==> config.mk <==
export PLATFORM = asap7
export DESIGN_NAME = serial_add_ctrl
export DESIGN_NICKNAME = d
export VERILOG_FILES = /design/src/rtl/serial_add_ctrl.sv
export SDC_FILE = /design/constraint.sdc
export NUM_CORES = 1
export LEC_CHECK = 0
export ABC_CLOCK_PERIOD_IN_PS = 280
export BUFFER_PORTS_ARGS = -buffer_cell BUFx4_ASAP7_75t_R
export CAP_MARGIN = 25
export CORE_ASPECT_RATIO = 1.25
export CORE_MARGIN = 1
export CORE_UTILIZATION = 53
export CORNER = TC
export CTS_CLUSTER_DIAMETER = 10
export DETAILED_ROUTE_END_ITERATION = 16
export PLACE_DENSITY = 0.77
export SLEW_MARGIN = 20
export SYNTH_ARGS = -nofsm -noshare
export SYNTH_HDL_FRONTEND = slang
export SYNTH_HIERARCHICAL = 1
export SYNTH_MINIMUM_KEEP_SIZE = 0
export SYNTH_SLANG_ARGS = --single-unit
==> constraint.sdc <==
# times in ps, capacitances in fF
create_clock -name clk -period 280 [get_ports clk]
set_input_delay 28 -clock clk [delete_from_list [all_inputs] [get_ports clk]]
set_output_delay 28 -clock clk [all_outputs]
set_load 0.5 [all_outputs]
==> src/rtl/serial_add_ctrl.sv <==
// Bit-serial adder/subtractor: sequences one add1bit cell over WIDTH cycles
// with valid/ready handshakes on the operand and result sides.

module add1bit (
  input  logic a,
  input  logic b,
  input  logic c_in,
  output logic sum,
  output logic c_out
);
  assign sum   = a ^ b ^ c_in;
  assign c_out = (a & b) | (a & c_in) | (b & c_in);
endmodule

module serial_add_ctrl #(
  parameter int unsigned WIDTH = 8
) (
  input  logic             clk,
  input  logic             rst_n,
  input  logic             in_valid,
  output logic             in_ready,
  input  logic [WIDTH-1:0] a,
  input  logic [WIDTH-1:0] b,
  input  logic             c_in,
  input  logic             op_sub,
  output logic             out_valid,
  input  logic             out_ready,
  output logic [WIDTH-1:0] sum,
  output logic             c_out,
  output logic             ovf,
  output logic             busy
);

  localparam int unsigned CNT_W = (WIDTH > 2) ? $clog2(WIDTH) : 1;
  localparam logic [CNT_W-1:0] CNT_LAST = CNT_W'(WIDTH - 1);

  typedef enum logic [1:0] {
    IDLE = 2'd0,
    RUN  = 2'd1,
    HOLD = 2'd2
  } state_t;

  state_t state_q, state_nxt;

  logic [WIDTH-1:0] a_sh_q, b_sh_q, res_sh_q;
  logic [CNT_W-1:0] cnt_q;
  logic             carry_q, sub_q;

  logic fa_b, fa_sum, fa_cout;
  logic accept, run_last;
  logic in_ready_d, out_valid_d, busy_d;

  assign accept   = (state_q == IDLE) && in_valid;
  assign run_last = (state_q == RUN) && (cnt_q == CNT_LAST);

  // Subtraction is a + ~b + ~borrow, so B is inverted at the cell input.
  assign fa_b = b_sh_q[0] ^ sub_q;

  add1bit u_add1bit (
    .a     (a_sh_q[0]),
    .b     (fa_b),
    .c_in  (carry_q),
    .sum   (fa_sum),
    .c_out (fa_cout)
  );

  // State register
  always_ff @(posedge clk or negedge rst_n) begin
    if (!rst_n) state_q <= IDLE;
    else        state_q <= state_nxt;
  end

  // Next-state logic
  always_comb begin
    state_nxt = state_q;
    unique case (state_q)
      IDLE:    if (in_valid)  state_nxt = RUN;
      RUN:     if (run_last)  state_nxt = HOLD;
      HOLD:    if (out_ready) state_nxt = IDLE;
      default: state_nxt = IDLE;
    endcase
  end

  // Handshake/status outputs follow the state being entered, then registered
  always_comb begin
    in_ready_d  = 1'b0;
    out_valid_d = 1'b0;
    busy_d      = 1'b0;
    unique case (state_nxt)
      IDLE:    in_ready_d  = 1'b1;
      RUN:     busy_d      = 1'b1;
      HOLD: begin
        out_valid_d = 1'b1;
        busy_d      = 1'b1;
      end
      default: in_ready_d  = 1'b0;
    endcase
  end

  always_ff @(posedge clk or negedge rst_n) begin
    if (!rst_n) begin
      in_ready  <= 1'b1;
      out_valid <= 1'b0;
      busy      <= 1'b0;
    end else begin
      in_ready  <= in_ready_d;
      out_valid <= out_valid_d;
      busy      <= busy_d;
    end
  end

  // Operand shifters, carry and bit counter
  always_ff @(posedge clk or negedge rst_n) begin
    if (!rst_n) begin
      a_sh_q   <= '0;
      b_sh_q   <= '0;
      res_sh_q <= '0;
      cnt_q    <= '0;
      carry_q  <= 1'b0;
      sub_q    <= 1'b0;
    end else if (accept) begin
      a_sh_q   <= a;
      b_sh_q   <= b;
      res_sh_q <= '0;
      cnt_q    <= '0;
      carry_q  <= op_sub ? ~c_in : c_in;
      sub_q    <= op_sub;
    end else if (state_q == RUN) begin
      a_sh_q   <= {1'b0, a_sh_q[WIDTH-1:1]};
      b_sh_q   <= {1'b0, b_sh_q[WIDTH-1:1]};
      res_sh_q <= {fa_sum, res_sh_q[WIDTH-1:1]};
      cnt_q    <= cnt_q + CNT_W'(1);
      carry_q  <= fa_cout;
    end
  end

  // Result registers update only on the final bit
  always_ff @(posedge clk or negedge rst_n) begin
    if (!rst_n) begin
      sum   <= '0;
      c_out <= 1'b0;
      ovf   <= 1'b0;
    end else if (run_last) begin
      sum   <= {fa_sum, res_sh_q[WIDTH-1:1]};
      c_out <= fa_cout;
      ovf   <= fa_cout ^ carry_q;
    end
  end

endmodule

==> out/results.ini, run 1 <==
[outcome]
outcome = finished, final reports clean

[floorplanning]
placeable_core_area_um2 = 53.8
core.rowCount = 30
overall_die_height_um = 10.4
ios = 35
die-area_um2 = 90.6
initial_utilization_pct = 55.6
die_w_um = 8.72

[sta]
slew-limit-headroom_pct = 68.8
final-hold-violation-count = 0
timing.final.setup_violations = 0
fin_crit_ps = 256
least_margin_pin_slew_ps = 99.7
setup_total_negative_slack_ps = 0
final_max_slew_viol_count = 0
finClkSkew_ps = 4.98
fmax_mhz = 3900
rsz_0062_raised_after_global_routing = no
final.period_utilization_pct = 91.5
fin_ws_ps = 23.8

[worst_setup_path]
critical_path.reg2reg.startpoint = cnt_q[2]
timing_worst_setup_path_type = reg2reg
path_cells = OR3x1 > OR3x1 > AND2x2 > AOI21x1
critical_path_arrival_ps = 291
worstSetupEndpoint = sum[2]
cp_common_cell = OR3x1_ASAP7_75t_R
critical_path.reg2reg.endpoint = sum[2]
crit_required_ps = 315
path_depth = 4
worstPathBufferInverterCount = 0
crit_path_max_cell_delay_ps = 79
crit_path_start = cnt_q[2]
cp-end-kind = flop
cpLargestDelayFamily = simple AND/OR/NAND/NOR gates
critical_path.max_fanout = 13
worst_setup_path_start_kind = flop
worst_r2r_path_depth = 4
cp_slowest_cell = DFFASRHQNx1_ASAP7_75t_R
reg2reg_slack_ps = 24

[synth]
yosys_register_bits = 42
synth_top_cell_area_share_pct = 53.2
synth.top_cells.by_area = DFFASRHQNx1_ASAP7_75t_R (53%), AO22x1_ASAP7_75t_R (13%), AO21x1_ASAP7_75t_R (6.1%)
synthMostInstantiatedCell = DFFASRHQNx1_ASAP7_75t_R
cell_area_after_technology_mapping_um2 = 29.9
most_used_flip_flop_cell_after_synthesis = DFFASRHQNx1_ASAP7_75t_R
synth_comb_area_leader = compound AO/OA/AOI/OAI gates
syn_avg_cell_area_um2 = 0.156
synth_top_cell_by_area = DFFASRHQNx1_ASAP7_75t_R
synth_warnings = 33
synth_compound_area_share_pct = 28.2
synth_fa_ha_area_share_pct = 0.683
simple_gate_fraction_of_synth_area_pct = 7.85
postSynth.asyncResetShare_pct = 100
netlist_instances = 192
post_synth_xor_area_fraction_pct = 1.61
yosysUniqueCellTypes = 26
ys_seq_area_share_pct = 53.2
synth.cells.most_frequent = DFFASRHQNx1_ASAP7_75t_R (42), INVx1_ASAP7_75t_R (36), AO22x1_ASAP7_75t_R (29)

[cells_and_area]
antenna_cells = 0
fin_nets = 297
multi_input_comb_area_um2 = 11.5
drive_above_1_share_pct = 26.5
layout.area.seq_um2 = 15.9
flow.area_growth_from_synthesis_pct = 26.4
nFillCells = 307

[cts]
cts_htree_levels = 2
cts_buffer_depth = 2
tritoncts = built
tritoncts.num_buffers = 5
worst_setup_hold_path_clk_slew_ps = 38
worst_skew_pair.late_latency_ps = 54
cts.repair_timing.setup_buffer_count = 0
clk_root_buffer_cell = BUFx2_ASAP7_75t_R
cts_sinks = 42

[global_route]
grt_util_all_layers_pct = 7.65
grt_pass1_wl_um = 899
global_route.overflow_total = 0
number_of_global_route_vias_before_repair = 2035
global_route_track_usage_on_m4_pct = 2.70
m2_usage_pct = 14.5
m3_usage_pct = 16.9
largest_net_degree_at_the_start_of_global_routing = 43
grt_busiest_layer = M3

[power]
power_leakage_uw = 0.0235
powerDensity_nw_per_um2 = 20400
max-vdd-ir-drop_mv = 4.33

[route]
via_count = 2022
drt-pass1-iter-count = 2
m3_wirelength_um = 282
detail_routed_via_count_per_cell = 6.04
drt_drc_violations_left = 0
dr_wl_m4_um = 43
drt_initial_violations = 64
wl_per_cell_um = 1.56
wire_length_on_m2_um = 171
detail-route-antenna-nets = 0
route.final.wire_length_um = 524

[place]
preCtsSetupSlack_ps = 24.4
place_hpwl_um = 392
numPortBuffers = 34
routabilityCongestion = 0.507

[hold_path]
holdCritStartpoint = b[1]
hp-class = in2reg

[job]
max-cap-violations = 0

==> report_power, final <==
| part | leakage, uW | internal (uW) | switching (uW) | total (uW) |
|---|---|---|---|---|
| clock | 0.00103 | 49.5 | 57.7 | 107 |
| combinational | 0.0155 | 188 | 163 | 351 |
| sequential | 0.00698 | 264 | 49.1 | 313 |
==> state kept, by name, indices dropped and copies added, names as in the netlist <==
| register | cells |
|---|---|
| res_sh_q | 7 |
| state_q | 1 |
| in_ready | 1 |
| a_sh_q | 8 |
| b_sh_q | 8 |
| sub_q | 1 |
| sum | 8 |
| out_valid | 1 |
| carry_q | 1 |
| c_out | 1 |
| cnt_q | 3 |
| busy | 1 |
| ovf | 1 |
==> metal layers <==
metal / share of wire, % / up-vias
M1: - / 770
M2: 33 / 1135
M3: 54 / 93
M4: 8.2 / 24
M5: 5.0 / 0
M6: 0 / 0
M7: 0 / -
==> metrics by stage <==
stage	utilization, %	power [uW]	cells	hold slack [ps]	instance area, um2
finish	70.3	771	335	11.2	37.8
global route	70.3	802	335	7.91	37.8
CTS	70.1	773	334	0.666	37.7
detailed placement	68.2	670	323	51.0	36.7
global placement	68.2	662	323	51.3	36.7
floorplan	-	584	233	1.33	31.7
==> layout make-up <==
class	count	share of cell area [%]
Timing Repair Buffer	43	11.3
Clock inverter	1	0.193
Sequential cell	42	42.1
Multi-Input combinational cell	102	30.4
Tap cell	60	4.63
Tie cell	42	4.86
Clock buffer	7	2.04
Inverter	38	4.55
==> worst register-to-register path: cells and delay by family (launching register included) <==
kind | cells | stage delay (ps)
simple gates | 3 | 147
compound gates | 1 | 12
flops | 1 | 79
==> what timing repair did <==
item,in CTS,in global routing
resized for setup,0,0
hold buffers,3,1
endpoints found under the hold margin,44,2
==> cell usage in the layout, fill, tap and decap left out, types with 3 or more instances in the layout <==
master                   netlist  final
DFFASRHQNx1_ASAP7_75t_R       42     42
TIEHIx1_ASAP7_75t_R            1     42
INVx1_ASAP7_75t_R             36     36
BUFx4_ASAP7_75t_R              0     34
AO22x1_ASAP7_75t_R            29     29
AO21x1_ASAP7_75t_R            21     21
BUFx2_ASAP7_75t_R              7      9
AND2x2_ASAP7_75t_R             8      8
OAI22x1_ASAP7_75t_R            7      7
AOI21x1_ASAP7_75t_R            6      6
OR3x1_ASAP7_75t_R              4      4
OA21x2_ASAP7_75t_R             4      4
BUFx3_ASAP7_75t_R              1      4
NAND2x1_ASAP7_75t_R            3      3
XOR2x2_ASAP7_75t_R             3      3
AND3x1_ASAP7_75t_R             3      3
NOR2x1_ASAP7_75t_R             3      3
OR2x2_ASAP7_75t_R              3      3
INVx3_ASAP7_75t_R              2      3
==> how the worst min path moves through the flow <==
stage | end | cells past startpoint | slack [ps]
2_1_floorplan | in_ready | 0 | 1
6_report | b_sh_q[1] | 3 | 11
5_1_grt | b_sh_q[1] | 3 | 8
4_1_cts | b_sh_q[2] | 2 | 0.7
3_5_place_dp | b_sh_q[2] | 1 | 51
3_3_place_gp | b_sh_q[2] | 1 | 51
==> cells by family (layout without fill, tap and decap cells) <==
group                    after synthesis  in the layout
AO/OA/AOI/OAI                         72             72
XOR/XNOR                               3              3
adder cells (fa/ha/maj)                1              1
buffers and inverters                 47             89
flip-flops                            42             42
other                                  1             42
AND/OR/NAND/NOR                       26             26
Power figures use the tool's default switching activity.
==> inputs of run 2 (changes only) <==
--- a/config.mk
+++ b/config.mk
@@ -5,7 +5,7 @@
 export SDC_FILE = /design/constraint.sdc
 export NUM_CORES = 1
 export LEC_CHECK = 0
-export ABC_CLOCK_PERIOD_IN_PS = 280
+export ABC_CLOCK_PERIOD_IN_PS = 320
 export BUFFER_PORTS_ARGS = -buffer_cell BUFx4_ASAP7_75t_R
 export CAP_MARGIN = 25
 export CORE_ASPECT_RATIO = 1.25
@@ -15,7 +15,6 @@
 export CTS_CLUSTER_DIAMETER = 10
 export DETAILED_ROUTE_END_ITERATION = 16
 export PLACE_DENSITY = 0.77
-export SLEW_MARGIN = 20
 export SYNTH_ARGS = -nofsm -noshare
 export SYNTH_HDL_FRONTEND = slang
 export SYNTH_HIERARCHICAL = 1
==> constraint.sdc (replaced) <==
# times in ps, capacitances in fF
create_clock -name clk -period 320 [get_ports clk]
set_input_delay 32 -clock clk [delete_from_list [all_inputs] [get_ports clk]]
set_output_delay 32 -clock clk [all_outputs]
set_load 0.5 [all_outputs]
==> out/results.ini, run 2 (synthesized netlist as in run 1, its figures left out) <==
[global_route]
grt_util_all_layers_pct = 7.50
largest_net_degree_at_the_start_of_global_routing = 43
global_route.overflow_total = 0
grt_pass1_wl_um = 886
number_of_global_route_vias_before_repair = 2016

[power]
p_switching_uw = 231
share_comb_of_total_power_pct = 46.2
swShare_pct = 35.4
max-vdd-ir-drop_mv = 4.01
int_power_uw = 421
clockPowerShare_pct = 11.6
powerDensity_nw_per_um2 = 17500
seqPwrFrac_pct = 42.2
power_leakage_uw = 0.0228
total_power_after_layout_uw = 652

[worst_setup_path]
critical_path.max_fanout = 9
worst_setup_path_start_kind = flop
crit_path_max_cell_delay_ps = 90
cp-end-kind = flop
critical_path_arrival_ps = 322
cp_slowest_cell = DFFASRHQNx1_ASAP7_75t_R
path_cells = INVx1 > NAND2x2 > NOR2x1 > OA21x2
crit_required_ps = 371
timing_worst_setup_path_type = reg2reg

[route]
m3_wirelength_um = 271
wire_length_on_m2_um = 176
drt_drc_violations_left = 0
drt_initial_violations = 54
dr_wl_m4_um = 40
drt-pass1-iter-count = 2
detail_routed_via_count_per_cell = 6.10
via_count = 2019
detail-route-antenna-nets = 0
wl_per_cell_um = 1.54
route.final.wire_length_um = 510

[cells_and_area]
drive_above_1_share_pct = 25.5
final_std_cells_w_o_fill = 331
fin_nets = 294
top_library_cells_by_usage_in_the_layout_fill_and_taps_aside = DFFASRHQNx1_ASAP7_75t_R (42), TIEHIx1_ASAP7_75t_R (42), INVx1_ASAP7_75t_R (36), BUFx4_ASAP7_75t_R (34), AO22x1_ASAP7_75t_R (29)
flow.area_growth_from_synthesis_pct = 24.7
post-route-util_pct = 69.3
top_regs = a_sh_q (8), b_sh_q (8), sum (8)
antenna_cells = 0

[place]
numPortBuffers = 34
preCtsSetupSlack_ps = 51.5
place.detailed.instances = 322
routabilityCongestion = 0.513
place_hpwl_um = 374

[sta]
timing.final.setup_violations = 0
final_max_slew_viol_count = 0
setup_total_negative_slack_ps = 0
fmax_mhz = 3680
finClkSkew_ps = 4.70
least_margin_pin_slew_ps = 109
fin_crit_ps = 272
slew-limit-headroom_pct = 65.9
fin_ws_ps = 48.3
final-hold-violation-count = 0
rsz_0062_raised_after_global_routing = no
final.period_utilization_pct = 84.9

[cts]
clk_root_buffer_cell = BUFx2_ASAP7_75t_R
cts_htree_levels = 2
cts-resized-gates = 0
worst_setup_hold_path_clk_slew_ps = 35
worst_skew_pair.late_latency_ps = 53
cts_buffer_depth = 2
cts.repair_timing.setup_buffer_count = 0
cts_sinks = 42
tritoncts.num_buffers = 5
tritoncts = built

[floorplanning]
placeable_core_area_um2 = 53.8
ios = 35
core.rowCount = 30
die-area_um2 = 90.6
die_w_um = 8.72
initial_utilization_pct = 55.6
overall_die_height_um = 10.4

[hold_path]
hp-class = in2async

[outcome]
outcome = finished, final reports clean

[job]
max-cap-violations = 0

==> run 2: cell count changes in the layout (fill, tap and decap cells not counted) <==
cell,delta
BUFx6f_ASAP7_75t_R,-1
BUFx8_ASAP7_75t_R,+1
BUFx10_ASAP7_75t_R,-2
BUFx2_ASAP7_75t_R,-2
==> run 2: area by class of cell <==
class	count	area, um2
Clock inverter	1	0.0729
Timing Repair Buffer	40	3.97
Tie cell	42	1.84
Multi-Input combinational cell	102	11.5
Tap cell	60	1.75
Inverter	38	1.72
Fill cell	273	16.5
Clock buffer	6	0.539
Sequential cell	42	15.9
==> run 2: worst paths after layout <==
path / to / depth (start not counted) / slack, ps / startpoint
max: sum[7] / 4 / 48 / state_q[0]
min: b_sh_q[2] / 2 / 3 / rst_n
max reg2reg: sum[7] / 4 / 48 / state_q[0]
min reg2reg: res_sh_q[6] / 1 / 54 / res_sh_q[7]
max in group asynchronous: in_ready / 2 / 258 / rst_n
min in group clk: out_valid / 3 / 6 / out_ready
==> run 2: repair_timing <==
action,CTS,global route
hold endpoints to repair,41,1
hold buffers,1,1
endpoints found under the setup margin,0,0
==> run 2: layer usage <==
| metal | vias to the layer above | GRT usage [%] | part of all wire (%) |
|---|---|---|---|
| M7 | - | 0 | 0 |
| M6 | 0 | 0 | 0 |
| M5 | 0 | 3.33 | 4.3 |
| M4 | 25 | 2.43 | 7.8 |
| M3 | 106 | 16.4 | 53 |
| M2 | 1125 | 14.3 | 35 |
| M1 | 763 | - | - |
==> run 2: through the flow <==
| step | hold WS, ps | area [um2] |
|---|---|---|
| after floorplan | 5.33 | 31.7 |
| after global placement | 56.1 | 36.5 |
| after detailed placement | 54.0 | 36.5 |
| after CTS | 0.321 | 37.2 |
| after global routing | 1.84 | 37.3 |
| final | 2.63 | 37.3 |
==> run 2: critical path, delay by kind of cell, from the launching register on <==
kind	cells	cell delay [ps]
flops	1	90
buf+inv	1	44
compound gates	1	38
simple gates	2	96
==> run 2: power by group through the flow <==
stage	Sequential [uW]	Combinational [uW]	Clock, uW
2_1_floorplan	273	238	0
5_1_grt	279	317	80.8
6_report	275	301	75.8
3_3_place_gp	280	298	0
3_5_place_dp	281	301	0
4_1_cts	275	303	76.2
==> inputs of run 3 (changes only) <==
--- a/config.mk
+++ b/config.mk
@@ -5,7 +5,7 @@
 export SDC_FILE = /design/constraint.sdc
 export NUM_CORES = 1
 export LEC_CHECK = 0
-export ABC_CLOCK_PERIOD_IN_PS = 320
+export ABC_CLOCK_PERIOD_IN_PS = 273
 export BUFFER_PORTS_ARGS = -buffer_cell BUFx4_ASAP7_75t_R
 export CAP_MARGIN = 25
 export CORE_ASPECT_RATIO = 1.25
==> constraint.sdc (replaced) <==
# times in ps, capacitances in fF
create_clock -name clk -period 273 [get_ports clk]
set_input_delay 27.3 -clock clk [delete_from_list [all_inputs] [get_ports clk]]
set_output_delay 27.3 -clock clk [all_outputs]
set_load 0.5 [all_outputs]
==> out/results.ini, run 3 (synthesized netlist as in run 1, its figures left out) <==
[route]
dr.max_layer_used = M5
route.final.wire_length_um = 508
m3_wirelength_um = 268
via_count = 2081
drt_drc_violations_left = 0
detail_routed_via_count_per_cell = 6.23
wire_length_on_m2_um = 176
drt_initial_violations = 64
wl_per_cell_um = 1.52
detail-route-antenna-nets = 0
drt-pass1-iter-count = 2
dr_wl_m4_um = 41

[hold_path]
hp-class = in2async

[cts]
cts_buffer_depth = 2
tritoncts.num_buffers = 5
tritoncts = built
clk_root_buffer_cell = BUFx2_ASAP7_75t_R
cts-resized-gates = 0
worst_skew_pair.late_latency_ps = 54
cts_htree_levels = 2
worst_setup_hold_path_clk_slew_ps = 37
cts_sinks = 42

[worst_setup_path]
cp-end-kind = flop
cp_common_cell = OR3x1_ASAP7_75t_R
worstPathBufferInverterCount = 0
crit_required_ps = 308
path_cells = OR3x1 > OR3x1 > AND2x2 > AOI21x1
crit_path_max_cell_delay_ps = 79
reg2reg_slack_ps = 16
critical_path.reg2reg.startpoint = cnt_q[2]
critical_path.reg2reg.endpoint = sum[0]
cp_slowest_cell = DFFASRHQNx1_ASAP7_75t_R
timing_worst_setup_path_type = reg2reg
worst_setup_path_start_kind = flop
worst_r2r_path_depth = 4
critical_path.max_fanout = 13
critical_path_arrival_ps = 292
cpLargestDelayFamily = simple AND/OR/NAND/NOR gates

[place]
place_hpwl_um = 366
place.detailed.instances = 323
routabilityCongestion = 0.509
numPortBuffers = 34
preCtsSetupSlack_ps = 18.3

[sta]
fin_ws_ps = 16.2
fmax_mhz = 3890
final_max_slew_viol_count = 0
fin_crit_ps = 257
setup_total_negative_slack_ps = 0
final.period_utilization_pct = 94.1
finClkSkew_ps = 5.33
hold-worst-slack_ps = -1.42
final-hold-violation-count = 6
rsz_0062_raised_after_global_routing = no
slew-limit-headroom_pct = 65.2
least_margin_pin_slew_ps = 111
timing.final.setup_violations = 0

[power]
max-vdd-ir-drop_mv = 4.78
power_leakage_uw = 0.0232
powerDensity_nw_per_um2 = 20500

[global_route]
grt_util_all_layers_pct = 7.08
largest_net_degree_at_the_start_of_global_routing = 43
number_of_global_route_vias_before_repair = 1930
global_route.overflow_total = 0
grt_pass1_wl_um = 835

[floorplanning]
placeable_core_area_um2 = 53.8
core.rowCount = 30
die_w_um = 8.72
initial_utilization_pct = 55.6
die-area_um2 = 90.6
overall_die_height_um = 10.4
ios = 35

[cells_and_area]
top_library_cells_by_usage_in_the_layout_fill_and_taps_aside = DFFASRHQNx1_ASAP7_75t_R (42), TIEHIx1_ASAP7_75t_R (42), INVx1_ASAP7_75t_R (36), BUFx4_ASAP7_75t_R (34), AO22x1_ASAP7_75t_R (29)
final_std_cells_w_o_fill = 334
fin_nets = 296
drive_above_1_share_pct = 26.3
flow.area_growth_from_synthesis_pct = 25.6
nFillCells = 289
top_regs = a_sh_q (8), b_sh_q (8), sum (8)
antenna_cells = 0

[outcome]
outcome = complete, but fails checks
violated_checks = negative hold slack

[job]
max-cap-violations = 0

[run 3: changes by cell type in the layout (fill, tap and decap cells not counted), sizes merged]
cell,before,now
INV,39,40
BUF,46,48
[run 3: cell type report]
cell class / instances / area (um2) / share of cell area, %
Tie cell: 42 / 1.84 / 4.89
Clock buffer: 6 / 0.539 / 1.44
Multi-Input combinational cell: 102 / 11.5 / 30.5
Tap cell: 60 / 1.75 / 4.66
Clock inverter: 2 / 0.146 / 0.388
Timing Repair Buffer: 42 / 4.18 / 11.1
Sequential cell: 42 / 15.9 / 42.4
Inverter: 38 / 1.72 / 4.58
[run 3: how the worst max path moves through the flow]
stage               depth (start not counted)  slack, ps  startpoint     end
CTS                                         4         17    cnt_q[2]  sum[0]
global route                                4          8    cnt_q[2]  sum[0]
finish                                      4         16    cnt_q[2]  sum[0]
global placement                            4         22    cnt_q[2]  sum[2]
floorplan                                   5         40    cnt_q[2]  sum[1]
detailed placement                          4         18    cnt_q[2]  sum[0]
[run 3: per-layer routing]
metal  up-vias  track usage [%]
M2        1187             13.8
M7           -                0
M4          21             2.70
M5           0             2.55
M3         105             15.4
M1         768                -
M6           0                0
[run 3: metrics by stage]
step | total power (uW) | hold slack, ps | utilization, % | instance area [um2]
floorplan | 599 | 0.632 | - | 31.7
global placement | 680 | 51.1 | 68.2 | 36.7
detailed placement | 685 | 51.1 | 68.2 | 36.7
CTS | 774 | 0.527 | 69.8 | 37.6
global route | 801 | 0.687 | 69.8 | 37.6
finish | 771 | -1.42 | 69.8 | 37.6
[run 3: where the power goes]
group          switching, uW  total (uW)  internal (uW)
registers               49.2         320            270
clock network           58.9        93.0           34.0
logic                    166         358            193
total                    274         771            497
[run 3: repair_timing]
| item | 4_1_cts | 5_1_grt |
|---|---|---|
| setup buffers | 0 | 0 |
| hold endpoints to repair | 44 | 0 |
| hold buffers | 3 | 0 |
